### config.mk
export PLATFORM = ihp-sg13g2
export DESIGN_NAME = fifo_write_logic
export DESIGN_NICKNAME = d
export VERILOG_FILES = /design/src/rtl/fifo_write_logic.sv
export SDC_FILE = /design/constraint.sdc
export NUM_CORES = 1
export LEC_CHECK = 0
export ABC_AREA = 1
export BUFFER_PORTS_ARGS = -buffer_cell sg13g2_buf_4
export CAP_MARGIN = 20
export CORE_MARGIN = 24
export CORE_UTILIZATION = 51
export DETAILED_ROUTE_END_ITERATION = 7
export PLACE_DENSITY = 0.8
export SLEW_MARGIN = 20
export SYNTH_ARGS = -nofsm -noshare
export SYNTH_HDL_FRONTEND = slang
export SYNTH_SLANG_ARGS = --single-unit
### constraint.sdc
create_clock -name clk2 -period 0.9 [get_ports clk2]
set_input_delay 0.135 -clock clk2 [delete_from_list [all_inputs] [get_ports clk2]]
set_output_delay 0.135 -clock clk2 [all_outputs]
set_load 0.01 [all_outputs]
### src/rtl/fifo_write_logic.sv
// Write-side controller of the shared packet buffer: takes a free slot from the
// index ring, stores one byte-serial packet into it, then publishes it via wptr.
module fifo_write_logic #(
    parameter int DEPTH     = 4,
    parameter int UWIDTH    = 8,
    parameter int PTR_SZ    = 2,
    parameter int PTR_IN_SZ = 4
) (
    input  logic                 clk2,
    input  logic                 rst,
    input  logic                 in_valid,
    input  logic [UWIDTH-1:0]    in_data,
    input  logic                 in_last,
    output logic                 in_ready,
    input  logic [PTR_SZ:0]      rq2_rptr,
    output logic [PTR_SZ:0]      wptr,
    output logic                 full,
    output logic                 iread_en,
    output logic [PTR_SZ-1:0]    iaddr,
    input  logic [PTR_SZ-1:0]    idata_in,
    output logic                 uwrite_en,
    output logic [PTR_SZ-1:0]    uaddr,
    output logic [PTR_IN_SZ-1:0] uaddr_in,
    output logic [UWIDTH-1:0]    uwdata,
    output logic                 err_drop,
    output logic [2:0]           dbg_state
);

    // Handshake: a byte is transferred on every rising clk2 edge where
    // in_valid && in_ready; upstream holds in_data/in_last until then.
    typedef enum logic [2:0] {IDLE, FETCH, RECV, DROP, COMMIT} state_t;

    localparam int unsigned          SLOT_MASK = DEPTH - 1;
    localparam logic [PTR_IN_SZ-1:0] CNT_MAX   = '1;

    state_t                 state_q, state_d;
    logic [PTR_SZ:0]        wptr_q, wptr_d;
    logic                   iread_en_q, iread_en_d;
    logic [PTR_SZ-1:0]      iaddr_q, iaddr_d;
    logic                   uwrite_en_q, uwrite_en_d;
    logic [PTR_SZ-1:0]      uaddr_q, uaddr_d;
    logic [PTR_IN_SZ-1:0]   uaddr_in_q, uaddr_in_d;
    logic [UWIDTH-1:0]      uwdata_q, uwdata_d;
    logic                   err_drop_q, err_drop_d;
    logic [PTR_SZ-1:0]      slot_q, slot_d;
    logic [PTR_IN_SZ-1:0]   byte_cnt_q, byte_cnt_d;
    logic                   hs;

    assign full     = (wptr_q[PTR_SZ] != rq2_rptr[PTR_SZ]) &&
                      (wptr_q[PTR_SZ-1:0] == rq2_rptr[PTR_SZ-1:0]);
    assign in_ready = (state_q == RECV) || (state_q == DROP);
    assign hs       = in_valid && in_ready;

    always_comb begin
        state_d     = state_q;
        wptr_d      = wptr_q;
        iread_en_d  = 1'b0;
        iaddr_d     = iaddr_q;
        uwrite_en_d = 1'b0;
        uaddr_d     = uaddr_q;
        uaddr_in_d  = uaddr_in_q;
        uwdata_d    = uwdata_q;
        err_drop_d  = 1'b0;
        slot_d      = slot_q;
        byte_cnt_d  = byte_cnt_q;
        case (state_q)
            IDLE: begin
                if (!full) begin
                    iread_en_d = 1'b1;
                    iaddr_d    = wptr_q[PTR_SZ-1:0] & SLOT_MASK[PTR_SZ-1:0];
                    state_d    = FETCH;
                end
            end
            FETCH: begin
                slot_d     = idata_in;
                byte_cnt_d = '0;
                state_d    = RECV;
            end
            RECV: begin
                if (hs) begin
                    uwrite_en_d = 1'b1;
                    uaddr_d     = slot_q;
                    uaddr_in_d  = byte_cnt_q;
                    uwdata_d    = in_data;
                    byte_cnt_d  = byte_cnt_q + 1'b1;
                    if (in_last) begin
                        // A lone header byte carries no dest_id: discard it.
                        if (byte_cnt_q == '0) begin
                            err_drop_d = 1'b1;
                            state_d    = IDLE;
                        end else begin
                            state_d    = COMMIT;
                        end
                    end else if (byte_cnt_q == CNT_MAX) begin
                        state_d = DROP;
                    end
                end
            end
            DROP: begin
                if (hs && in_last) begin
                    err_drop_d = 1'b1;
                    state_d    = IDLE;
                end
            end
            COMMIT: begin
                // Publish only after the final byte's write strobe is out.
                wptr_d  = wptr_q + 1'b1;
                state_d = IDLE;
            end
            default: state_d = IDLE;
        endcase
    end

    always_ff @(posedge clk2 or negedge rst) begin
        if (!rst) begin
            state_q     <= IDLE;
            wptr_q      <= '0;
            iread_en_q  <= 1'b0;
            iaddr_q     <= '0;
            uwrite_en_q <= 1'b0;
            uaddr_q     <= '0;
            uaddr_in_q  <= '0;
            uwdata_q    <= '0;
            err_drop_q  <= 1'b0;
            slot_q      <= '0;
            byte_cnt_q  <= '0;
        end else begin
            state_q     <= state_d;
            wptr_q      <= wptr_d;
            iread_en_q  <= iread_en_d;
            iaddr_q     <= iaddr_d;
            uwrite_en_q <= uwrite_en_d;
            uaddr_q     <= uaddr_d;
            uaddr_in_q  <= uaddr_in_d;
            uwdata_q    <= uwdata_d;
            err_drop_q  <= err_drop_d;
            slot_q      <= slot_d;
            byte_cnt_q  <= byte_cnt_d;
        end
    end

    assign wptr      = wptr_q;
    assign iread_en  = iread_en_q;
    assign iaddr     = iaddr_q;
    assign uwrite_en = uwrite_en_q;
    assign uaddr     = uaddr_q;
    assign uaddr_in  = uaddr_in_q;
    assign uwdata    = uwdata_q;
    assign err_drop  = err_drop_q;
    assign dbg_state = state_q;

endmodule

==> results of run 1 <==
## layer usage
metal	up-vias	global-route usage [%]
Metal3	35	8.88
Metal1	606	-
Metal4	0	0
Metal2	549	13.6
Metal5	-	0
## worst reg2reg max path, stage by stage (launching register included)
cell and delay [ns]:
sg13g2_dfrbpq_2 0.20, sg13g2_xnor2_1 0.12, sg13g2_nor2_2 0.10, sg13g2_nand2_2 0.09, sg13g2_buf_1 0.10, sg13g2_buf_2 0.08, sg13g2_nand2_2 0.06, sg13g2_nand2_2 0.05
sg13g2_o21ai_1 0.03
## flip-flops by register name (all words and copies together), names as in the netlist
signal,flops
uaddr_in,4
uaddr,2
iaddr,2
slot_q,2
err_drop,1
wptr,3
uwrite_en,1
byte_cnt_q,4
dbg_state,3
uwdata,8
iread_en,1
## power groups by stage
stage          sequential (uW)  combinational (uW)  clock [uW]
6_report                  2950                2290         499
5_1_grt                   2990                2490         581
4_1_cts                   2950                1970         516
3_5_place_dp              2970                1840           0
3_3_place_gp              2940                1770           0
2_1_floorplan             3000                 826           0
## path summary, 6_finish.rpt
path / start / slack, ns / depth (start not counted) / to
setup / recovery: wptr[2] / -0.08 / 5 / full
hold / removal: in_valid / 0.09 / 3 / err_drop
setup reg to reg: wptr[2] / -0.06 / 8 / iaddr[1]
hold reg to reg: uaddr_in[0] / 0.30 / 2 / uaddr_in[0]
max in group asynchronous: rst / 0.50 / 2 / iread_en
min in group asynchronous: rst / 0.11 / 1 / byte_cnt_q[2]
## Yosys cell counts (2+ instances only)
| cell | count | area [um2] |
|---|---|---|
| sg13g2_buf_4 | 2 | 29.0 |
| sg13g2_nor2b_1 | 2 | 18.1 |
| sg13g2_nor2_2 | 2 | 21.8 |
| sg13g2_nor2_1 | 6 | 43.5 |
| sg13g2_nor3_1 | 4 | 36.3 |
| sg13g2_xor2_1 | 2 | 29.0 |
| sg13g2_o21ai_1 | 8 | 72.6 |
| sg13g2_nand2b_1 | 4 | 36.3 |
| sg13g2_nand2_2 | 2 | 21.8 |
| sg13g2_a22oi_1 | 2 | 21.7 |
| sg13g2_xnor2_1 | 3 | 43.5 |
| sg13g2_nand3_1 | 6 | 54.4 |
| sg13g2_a21oi_1 | 3 | 27.2 |
| sg13g2_inv_1 | 13 | 70.8 |
| sg13g2_dfrbpq_1 | 31 | 1520 |
| sg13g2_nand2_1 | 18 | 131 |
| sg13g2_mux2_1 | 12 | 218 |
## kinds of logic (layout without fill, tap and decap cells)
| logic type | Yosys count | after routing |
|---|---|---|
| AO/OA/AOI/OAI | 13 | 13 |
| XOR/XNOR | 5 | 5 |
| flip-flops | 31 | 31 |
| multiplexers | 12 | 12 |
| AND/OR/NAND/NOR | 47 | 47 |
| buffers and inverters | 17 | 104 |
## what timing repair did
item | 4_1_cts | 5_1_grt
setup buffers | 11 | 17
setup endpoints to repair | 17 | 31
gates resized for setup | 13 | 21
pin swaps | 2 | 7
## per-stage QoR
step / TNS, ns / utilization [%] / instances / cell area (um2)
finish: -0.228 / 79.5 / 212 / 3530
global route: -1.15 / 79.5 / 212 / 3530
CTS: -0.370 / 75.4 / 199 / 3350
detailed placement: -0.125 / 70.9 / 180 / 3150
global placement: 0 / 70.9 / 180 / 3150
floorplan: 0 / - / 125 / 2450
## layout by cell type (no fill, tap or decap), types with 4 or more instances in the layout
master | synthesis | layout
sg13g2_nand2b_1 | 4 | 4
sg13g2_buf_2 | 0 | 15
sg13g2_nand2_2 | 2 | 9
sg13g2_buf_1 | 1 | 27
sg13g2_nand3_1 | 6 | 6
sg13g2_o21ai_1 | 8 | 8
sg13g2_buf_4 | 2 | 44
sg13g2_nand2_1 | 18 | 11
sg13g2_mux2_1 | 12 | 12
sg13g2_dfrbpq_1 | 31 | 24
sg13g2_dfrbpq_2 | 0 | 7
sg13g2_inv_1 | 13 | 13
sg13g2_nor2_2 | 2 | 5
## cell type report
| type | instances | share of cell area (%) |
|---|---|---|
| sequential | 31 | 43.3 |
| timing repair buffer | 80 | 27.2 |
| multi-input combinational | 77 | 24.6 |
| inverter | 14 | 2.47 |
| clock buffer | 9 | 2.31 |
| clock inverter | 1 | 0.154 |
==> flow_summary.rst, run 1 <==
.. list-table::
   :header-rows: 1

   * - Metric
     - Value
   * - Number of routed nets with antenna violations
     - 0
   * - Largest net degree at the start of global routing
     - 9
   * - CP max stage delay
     - 0.20 ns
   * - Sum of net half-perimeters after detailed placement
     - 4080 um
   * - Routed length on Metal3
     - 2460 um
   * - Post-synth cell types
     - 22
   * - IO buf count
     - 43
   * - Internal power contribution
     - 4160 uW
   * - Count of hold-fix buffers inserted at cts
     - 0
   * - Required arrival time at the worst endpoint
     - 0.76 ns
   * - Worst EP arrival
     - 0.85 ns
   * - Sequential cell area
     - 0.00153 mm2
   * - Total length of routed wires
     - 5810 um
   * - Final Worst Setup Slack
     - -0.0810 ns
   * - Post-synthesis cell area
     - 0.00245 mm2
   * - Highest Clock Rate
     - 1020 MHz
   * - Post-synthesis share of cell area spent on and, or, nand and nor gates
     - 16.4%
   * - Part of the power in registers
     - 51.3%
   * - Worst voltage drop across the vdd grid
     - 12400 uV
   * - RSZ-0062 raised after global routing
     - yes
   * - Worst min path class
     - input pin to register
   * - Number of global-route vias before repair
     - 1178
   * - Critical-path cell with the highest stage delay
     - sg13g2_dfrbpq_2
   * - Number of sinks driven by the clock tree
     - 31
   * - Number of setup violations in the final report
     - 7
   * - Yosys warning count
     - 1
   * - DRC violations left
     - 0
   * - First-pass GRT wire length
     - 8040 um
   * - Die outline width
     - 117 um
   * - Proportion of power drawn by combinational gates
     - 40.0%
   * - Total number of nets in the final design
     - 230
   * - Antenna Diode Count
     - 0
   * - Relative contribution of the clock network to total power
     - 8.7%
   * - Min cycle time layout
     - 0.981 ns
   * - CP delay by family, top
     - flip-flops
   * - Endpoint type of the worst setup path
     - output port
   * - Total number of vias
     - 1190
   * - Sw power
     - 1580 uW
   * - Transition at the pin with the smallest max-transition slack
     - 0.211 ns
   * - Vias per Instance
     - 5.61
   * - Seq cells post-synth
     - 31
   * - Area of the multi-input gates
     - 867 um2
   * - Synthesized area per cell
     - 19.6 um2
   * - Worst slack at placement
     - -0.0549 ns
   * - GRT Residual Overflow
     - 0
   * - Worst hold-check slack
     - 0.0882 ns
   * - Cell-by-cell listing of the critical path
     - xnor2_1 -> nor2_2 -> nand2_2 -> inv_4 -> buf_8
   * - Hold Vio Cnt, Final
     - 0
   * - Number of pins exceeding their max-slew limit in the final report
     - 0
   * - Initial DRT Pass Iterations
     - 4
   * - Kind of launch point of the worst setup path
     - register
   * - Synthesized netlist cell count
     - 125
   * - Metal2 wire length
     - 3140 um
   * - Layout Skew
     - 0.0132 ns
   * - Sw Ratio
     - 27.5%
   * - Maximum net fanout on the critical path
     - 2
   * - Failing checks
     - setup timing
   * - Register clock-pin slew on the reported worst setup and hold paths
     - 0.05 ns
   * - Total of fill cells in the finished design
     - 159
   * - Total clock buffers created by CTS
     - 9
   * - Root Driver
     - sg13g2_buf_2
   * - Largest family of logic cells by synthesized area
     - simple AND/OR/NAND/NOR gates
   * - Final RePlAce weighted congestion
     - 0.563
   * - Area growth from synthesis to final layout
     - 44.2%
   * - CP Class
     - register to output port
   * - Post-synthesis xor/xnor area fraction
     - 2.96%
   * - Standard cell core area
     - 0.00444 mm2
   * - Tot Pwr
     - 5740 uW
   * - Status
     - complete, but fails checks
   * - TritonCTS clock tree
     - built
   * - Overall routing resource usage
     - 5.48%
   * - Synthesized Nets
     - 142
   * - Routed wire length per instance
     - 27.4 um
   * - Number of cell rows
     - 17
   * - Compound-Gate Fraction of Synth Area
     - 4.96%
   * - Detail Route Metal4 WL
     - 212 um
   * - # Taps
     - 0
   * - Die height
     - 117 um
   * - Top Layer Used
     - Metal4
   * - Total leakage power
     - 0.0910 uW
   * - Violation count after the first detailed-routing iteration
     - 92
   * - Initial antenna violation count
     - 0
   * - PwrDens
     - 1620 mW/mm2
   * - Mux cell area share after synthesis
     - 8.89%
   * - Fraction of the cycle the final worst path needs
     - 109%
   * - # Max-Cap Violations
     - 0
   * - Maximum level of the CTS H-tree
     - 3
   * - Later-pin clock latency in the skew report
     - 0.23 ns
   * - Pins over their fanout limit
     - 0
   * - Sequential element share of the synthesized area
     - 62.0%
   * - Layout cell share with drive strength beyond 1
     - 42.0%
   * - Worst path bufs/invs
     - 2
   * - Boundary pin count
     - 44
   * - Starting utilization of the core area
     - 55.1%
   * - Max Root-Sink Buffers
     - 2
   * - Floorplan die area
     - 0.0138 mm2
   * - Worst-case headroom to the max-slew limit
     - 91.6%
   * - Top flip-flop cell by instance count after synthesis
     - sg13g2_dfrbpq_1
(Power assumes the default switching activity.)
==> run 2: changes to the inputs <==
HOLD_SLACK_MARGIN = 0.15   (was default)
==> run 2 against run 1 <==
- the flow still finishes with violations (setup timing)
- fmax is 0.47% lower
- first-iteration DRC count increased by 29%
- sequential power about the same
- die area stayed put
- worst setup slack got worse by 0.0046 ns
- flip-flop and latch count is the same
- critical path type unchanged
- highest routed layer is now Metal5
==> flow_summary.rst, run 2 (synthesis gave the netlist of run 1 again) <==
.. list-table::
   :header-rows: 1

   * - Metric
     - Value
   * - Vias per Instance
     - 5.63 (+0.34%)
   * - Number of cell rows
     - 17 (unchanged)
   * - Placed Cells
     - 180 (unchanged)
   * - IO buf count
     - 43 (unchanged)
   * - CP Class
     - register to output port
   * - Starting utilization of the core area
     - 55.1% (unchanged)
   * - Hold Vio Cnt, Final
     - 0 (unchanged)
   * - PwrDens
     - 1540 mW/mm2 (-5.4%)
   * - First-pass GRT wire length
     - 8490 um (+5.5%)
   * - Maximum net fanout on the critical path
     - 2 (unchanged)
   * - Routed wire length per instance
     - 27.0 um (-1.5%)
   * - # Max-Cap Violations
     - 0 (unchanged)
   * - Worst EP arrival
     - 0.85 ns (about the same)
   * - Later-pin clock latency in the skew report
     - 0.23 ns (about the same)
   * - Layout Skew
     - 0.0140 ns (+0.000787 ns)
   * - Number of sinks driven by the clock tree
     - 31 (unchanged)
   * - Kind of launch point of the worst setup path
     - register
   * - Required arrival time at the worst endpoint
     - 0.76 ns (about the same)
   * - Overall routing resource usage
     - 5.76% (+0.28 points)
   * - Maximum level of the CTS H-tree
     - 3 (unchanged)
   * - Layout cell share with drive strength beyond 1
     - 39.1% (-2.9 points)
   * - Standard cell core area
     - 0.00444 mm2 (unchanged)
   * - Max Root-Sink Buffers
     - 2 (unchanged)
   * - Worst voltage drop across the vdd grid
     - 10500 uV (-15%)
   * - Violation count after the first detailed-routing iteration
     - 119 (+29%)
   * - Leading cell type in the layout, fill and taps excluded
     - sg13g2_buf_4
   * - RSZ-0062 raised after global routing
     - yes
   * - Sum of net half-perimeters after detailed placement
     - 4080 um (unchanged)
   * - Min cycle time layout
     - 0.986 ns (+0.00462 ns)
   * - Fraction of the cycle the final worst path needs
     - 110% (+0.51 points)
   * - Number of setup violations in the final report
     - 18 (+11)
   * - Total number of vias
     - 1211 (+1.8%)
   * - Total number of nets in the final design
     - 233 (+1.3%)
   * - Root Driver
     - sg13g2_buf_2
   * - Register clock-pin slew on the reported worst setup and hold paths
     - 0.05 ns (about the same)
   * - Worst min path class
     - register to register
   * - TritonCTS clock tree
     - built
   * - Final RePlAce weighted congestion
     - 0.563 (unchanged)
   * - Number of routed nets with antenna violations
     - 0 (unchanged)
   * - Total length of routed wires
     - 5800 um (-0.15%)
   * - Post-layout instance count excluding filler cells
     - 215 (+1.4%)
   * - Highest Clock Rate
     - 1010 MHz (-0.47%)
   * - Transition at the pin with the smallest max-transition slack
     - 0.200 ns (-0.0108 ns)
   * - Worst hold-check slack
     - 0.294 ns (+0.205 ns)
   * - Die height
     - 117 um (unchanged)
   * - Flip-flop count of the largest register, all copies and words added
     - 8 (unchanged)
   * - Boundary pin count
     - 44 (unchanged)
   * - Initial antenna violation count
     - 0 (unchanged)
   * - Tot Pwr
     - 5590 uW (-2.6%)
   * - Number of global-route vias before repair
     - 1252 (+6.3%)
   * - Endpoint type of the worst setup path
     - output port
   * - Worst-case headroom to the max-slew limit
     - 92.0% (+0.43 points)
   * - Status
     - complete, but fails checks
   * - Final Worst Setup Slack
     - -0.0856 ns (-0.00462 ns)
   * - Largest net degree at the start of global routing
     - 9 (unchanged)
   * - Area growth from synthesis to final layout
     - 48.4%
   * - Initial DRT Pass Iterations
     - 4 (unchanged)
   * - GRT Residual Overflow
     - 0 (unchanged)
   * - Critical-path cell with the highest stage delay
     - sg13g2_dfrbpq_2
   * - # Taps
     - 0 (unchanged)
   * - Total clock buffers created by CTS
     - 9 (unchanged)
   * - Die outline width
     - 117 um (unchanged)
   * - Floorplan die area
     - 0.0138 mm2 (unchanged)
   * - Antenna Diode Count
     - 0 (unchanged)
   * - Total leakage power
     - 0.0879 uW (-3.4%)
   * - Leading cell types in the layout, fill and taps excluded
     - sg13g2_buf_4 (44), sg13g2_dfrbpq_1 (25), sg13g2_buf_1 (20), sg13g2_buf_2 (14)
   * - Cell-by-cell listing of the critical path
     - xnor2_1 -> nor2_2 -> nand2_2 -> inv_4 -> buf_8
   * - Pins over their fanout limit
     - 0 (unchanged)
   * - Failing checks
     - setup timing
   * - DRC violations left
     - 0 (unchanged)
   * - Number of pins exceeding their max-slew limit in the final report
     - 0 (unchanged)
   * - CP max stage delay
     - 0.21 ns (about the same)
run 2: path summary, 6_finish.rpt:
check | slack [ns] | depth (start not counted) | to | from
max | -0.09 | 5 | full | wptr[2]
min | 0.29 | 2 | uaddr_in[0] | uaddr_in[0]
max reg2reg | -0.06 | 4 | uwdata[7] | dbg_state[2]
min reg2reg | 0.29 | 2 | uaddr_in[0] | uaddr_in[0]
max in group asynchronous | 0.15 | 3 | err_drop | rst
min in group asynchronous | 0.48 | 2 | byte_cnt_q[2] | rst
run 2: area by class of cell:
cell class / instances / area [um2]
clock inverters: 1 / 5.44
repair buffers: 83 / 1070
clock buffers: 9 / 81.6
inverters: 14 / 87.1
multi-input cells: 77 / 867
fillers: 148 / 806
flip-flops and latches: 31 / 1530
run 2: metrics by stage:
| stage | cell area [um2] | setup TNS, ns | setup WS (ns) | util [%] |
|---|---|---|---|---|
| after floorplan | 2450 | 0 | 0.0561 | - |
| after global placement | 3150 | 0 | 0.0363 | 70.9 |
| after detailed placement | 3150 | -0.125 | -0.0549 | 70.9 |
| after CTS | 3560 | -0.370 | -0.0669 | 80.1 |
| after global routing | 3640 | -2.10 | -0.146 | 81.9 |
| final | 3640 | -0.769 | -0.0856 | 81.9 |
run 2: power breakdown:
part	internal [uW]	switching, uW
clock network	199	305
registers	2710	253
logic	1150	979
run 2: repair_timing:
action                                 CTS  global route
hold buffers                            13             0
resized for setup                       13            12
setup endpoints to repair               17            31
endpoints found under the hold margin   14             0
pin swaps                                2             7
setup buffers                           11             5
run 2: per-layer routing:
metal | vias up | wire length [um] | GRT usage, %
Metal4 | 2 | 312 | 0
Metal2 | 561 | 3020 | 14.5
Metal3 | 37 | 2460 | 9.11
Metal1 | 611 | - | -
Metal5 | - | 6 | 0
run 2: worst max-delay path, delay by kind of cell, from the launching register on:
kind | cells | cell delay [ns]
flip-flops | 1 | 0.21
AND/OR/NAND/NOR | 2 | 0.18
XOR/XNOR | 1 | 0.13
buffers and inverters | 2 | 0.11
==> run 3: changes to the inputs <==
--- a/config.mk
+++ b/config.mk
@@ -15,3 +15,3 @@
 export PLACE_DENSITY = 0.8
-export SLEW_MARGIN = 20
+export SLEW_MARGIN = 40
 export SYNTH_ARGS = -nofsm -noshare
--- a/constraint.sdc
+++ b/constraint.sdc
@@ -3,2 +3,2 @@
 set_output_delay 0.135 -clock clk2 [all_outputs]
-set_load 0.01 [all_outputs]
+set_load 0.1 [all_outputs]
==> run 3 against run 2 <==
- the run still ends with setup timing unresolved
- flip-flop and latch count unchanged
- sequential power about the same
- combinational power grew 93%
- largest cell class unchanged
- largest power group is now combinational logic
==> flow_summary.rst, run 3 (synthesis gave the netlist of run 1 again) <==
.. list-table::
   :header-rows: 1

   * - Metric
     - Value
   * - Tot Pwr
     - 7700 uW (+38%)
   * - Register clock-pin slew on the reported worst setup and hold paths
     - 0.05 ns (about the same)
   * - Maximum level of the CTS H-tree
     - 3 (unchanged)
   * - Worst EP arrival
     - 0.83 ns (-0.02 ns)
   * - PwrDens
     - 2000 mW/mm2 (+30%)
   * - Vias per Instance
     - 5.53 (-1.8%)
   * - Transition at the pin with the smallest max-transition slack
     - 0.235 ns (+0.0347 ns)
   * - Metal2 wire length
     - 3580 um (+18%)
   * - First-pass GRT wire length
     - 9320 um (+9.8%)
   * - Endpoint type of the worst setup path
     - output port
   * - Largest net degree at the start of global routing
     - 9 (unchanged)
   * - Sequential cell area
     - 0.00153 mm2 (unchanged)
   * - Total of fill cells in the finished design
     - 138 (-6.8%)
   * - Worst voltage drop across the vdd grid
     - 18600 uV (+77%)
   * - Total clock buffers created by CTS
     - 9 (unchanged)
   * - Leading cell type in the layout, fill and taps excluded
     - sg13g2_buf_4
   * - Overall routing resource usage
     - 6.43% (+0.67 points)
   * - Routed length on Metal3
     - 2520 um (+2.2%)
   * - Routed wire length per instance
     - 28.1 um (+4.2%)
   * - Number of routed nets with antenna violations
     - 0 (unchanged)
   * - Min cycle time layout
     - 0.961 ns (-0.0249 ns)
   * - Worst-case headroom to the max-slew limit
     - 90.6% (-1.4 points)
   * - Number of setup violations in the final report
     - 3 (-15)
   * - Layout Skew
     - 0.00752 ns (-0.00643 ns)
   * - Leading cell types in the layout, fill and taps excluded
     - sg13g2_buf_4 (39), sg13g2_dfrbpq_1 (25), sg13g2_buf_1 (24)
   * - Layout cell share with drive strength beyond 1
     - 39.8% (+0.75 points)
   * - Max Root-Sink Buffers
     - 2 (unchanged)
   * - Die height
     - 117 um (unchanged)
   * - Sum of net half-perimeters after detailed placement
     - 3900 um (-4.5%)
   * - Number of cell rows
     - 17 (unchanged)
   * - Starting utilization of the core area
     - 55.1% (unchanged)
   * - Pins over their fanout limit
     - 0 (unchanged)
   * - Detail Route Metal4 WL
     - 124 um (-60%)
   * - Final RePlAce weighted congestion
     - 0.541 (-3.9%)
   * - Required arrival time at the worst endpoint
     - 0.76 ns (about the same)
   * - Area growth from synthesis to final layout
     - 57.0%
   * - # Taps
     - 0 (unchanged)
   * - Initial antenna violation count
     - 0 (unchanged)
   * - Root Driver
     - sg13g2_buf_2
   * - Worst min path class
     - input pin to register
   * - Total length of routed wires
     - 6220 um (+7.1%)
   * - Number of sinks driven by the clock tree
     - 31 (unchanged)
   * - DRC violations left
     - 0 (unchanged)
   * - GRT Residual Overflow
     - 0 (unchanged)
   * - # Max-Cap Violations
     - 0 (unchanged)
   * - Standard cell core area
     - 0.00444 mm2 (unchanged)
   * - Final Worst Setup Slack
     - -0.0608 ns (+0.0249 ns)
   * - RSZ-0062 raised after global routing
     - yes
   * - Violation count after the first detailed-routing iteration
     - 100 (-16%)
   * - Accumulated negative setup slack
     - -0.0803 ns (+0.689 ns)
   * - Total number of vias
     - 1223 (+0.99%)
   * - Die outline width
     - 117 um (unchanged)
   * - Fraction of the cycle the final worst path needs
     - 107% (-2.8 points)
   * - Number of global-route vias before repair
     - 1215 (-3.0%)
   * - Flip-flop count of the largest register, all copies and words added
     - 8 (unchanged)
   * - TritonCTS clock tree
     - built
   * - Number of pins exceeding their max-slew limit in the final report
     - 0 (unchanged)
   * - Total leakage power
     - 0.0799 uW (-9.1%)
   * - IO buf count
     - 43 (unchanged)
   * - Status
     - complete, but fails checks
   * - Initial DRT Pass Iterations
     - 4 (unchanged)
   * - Hold Vio Cnt, Final
     - 0 (unchanged)
   * - Antenna Diode Count
     - 0 (unchanged)
   * - Area of the multi-input gates
     - 875 um2 (+0.84%)
   * - Later-pin clock latency in the skew report
     - 0.23 ns (about the same)
   * - Total number of nets in the final design
     - 234 (+0.43%)
   * - Highest Clock Rate
     - 1040 MHz (+2.6%)
   * - Kind of launch point of the worst setup path
     - register
   * - Floorplan die area
     - 0.0138 mm2 (unchanged)
   * - Failing checks
     - setup timing
   * - CP Class
     - register to output port
   * - Maximum net fanout on the critical path
     - 2 (unchanged)
   * - Boundary pin count
     - 44 (unchanged)
[run 3: changes by cell type in the layout (fill, tap and decap cells not counted)]
cell,previous run,this run
sg13g2_buf_1,20,24
sg13g2_nor2_1,4,5
sg13g2_nor2b_2,1,2
sg13g2_nor2b_1,1,0
sg13g2_nor2_2,4,3
sg13g2_nand2_2,8,10
sg13g2_buf_16,0,3
sg13g2_buf_2,14,13
sg13g2_buf_4,44,39
sg13g2_buf_8,1,6
sg13g2_nand2_1,12,10
[run 3: timing repair]
item	in CTS	in global routing
hold buffers	13	0
endpoints found under the hold margin	14	0
gates resized for setup	9	14
pin swaps	3	9
setup endpoints to repair	3	28
setup buffers	6	9
[run 3: per-layer routing]
metal   track usage, %  vias up  share of wire [%]
Metal5               0        -                  0
Metal1               -      620                  -
Metal4               0        0                2.0
Metal2            17.7      580                 57
Metal3            9.06       23                 40
[run 3: worst max-delay path: stages (launching register included)]
cell	delay (ns)
sg13g2_dfrbpq_2	0.20
sg13g2_xor2_1	0.11
sg13g2_nor2_2	0.08
sg13g2_nand2_2	0.08
sg13g2_inv_4	0.05
sg13g2_buf_16	0.08
[run 3: metrics by stage]
| stage | hold slack, ns | std cells | util (%) | setup slack, ns | cell area (um2) |
|---|---|---|---|---|---|
| floorplan | 0.223 | 125 | - | -0.443 | 2510 |
| global placement | 0.277 | 182 | 72.4 | 0.0342 | 3220 |
| detailed placement | 0.284 | 182 | 72.4 | -0.0235 | 3220 |
| CTS | 0.258 | 216 | 82.6 | -0.0662 | 3670 |
| global route | 0.287 | 221 | 86.6 | -0.149 | 3840 |
| finish | 0.302 | 221 | 86.6 | -0.0608 | 3840 |
[run 3: final timing paths]
path | startpoint | endpoint | slack [ns] | cells after the start
max in group asynchronous | rst | uwdata[1] | 0.12 | 3
hold reg to reg | iaddr[1] | iaddr[1] | 0.31 | 2
setup / recovery | wptr[1] | full | -0.06 | 5
min in group asynchronous | rst | wptr[0] | 0.48 | 2
setup reg to reg | dbg_state[1] | dbg_state[0] | -0.02 | 8
hold / removal | rq2_rptr[0] | dbg_state[1] | 0.30 | 5
[run 3: power by group]
group	total [uW]	switching (uW)	internal (uW)
clock	608	346	262
combinational	4110	2640	1470
sequential	2990	287	2700
total	7700	3270	4430
[run 3: area by class of cell]
cell class	instances	share of cell area [%]
clock buffer	14	3.07
clock inverter	1	0.142
inverter	14	2.27
multi-input combinational	77	22.7
sequential	31	39.8
timing repair buffer	84	32.0
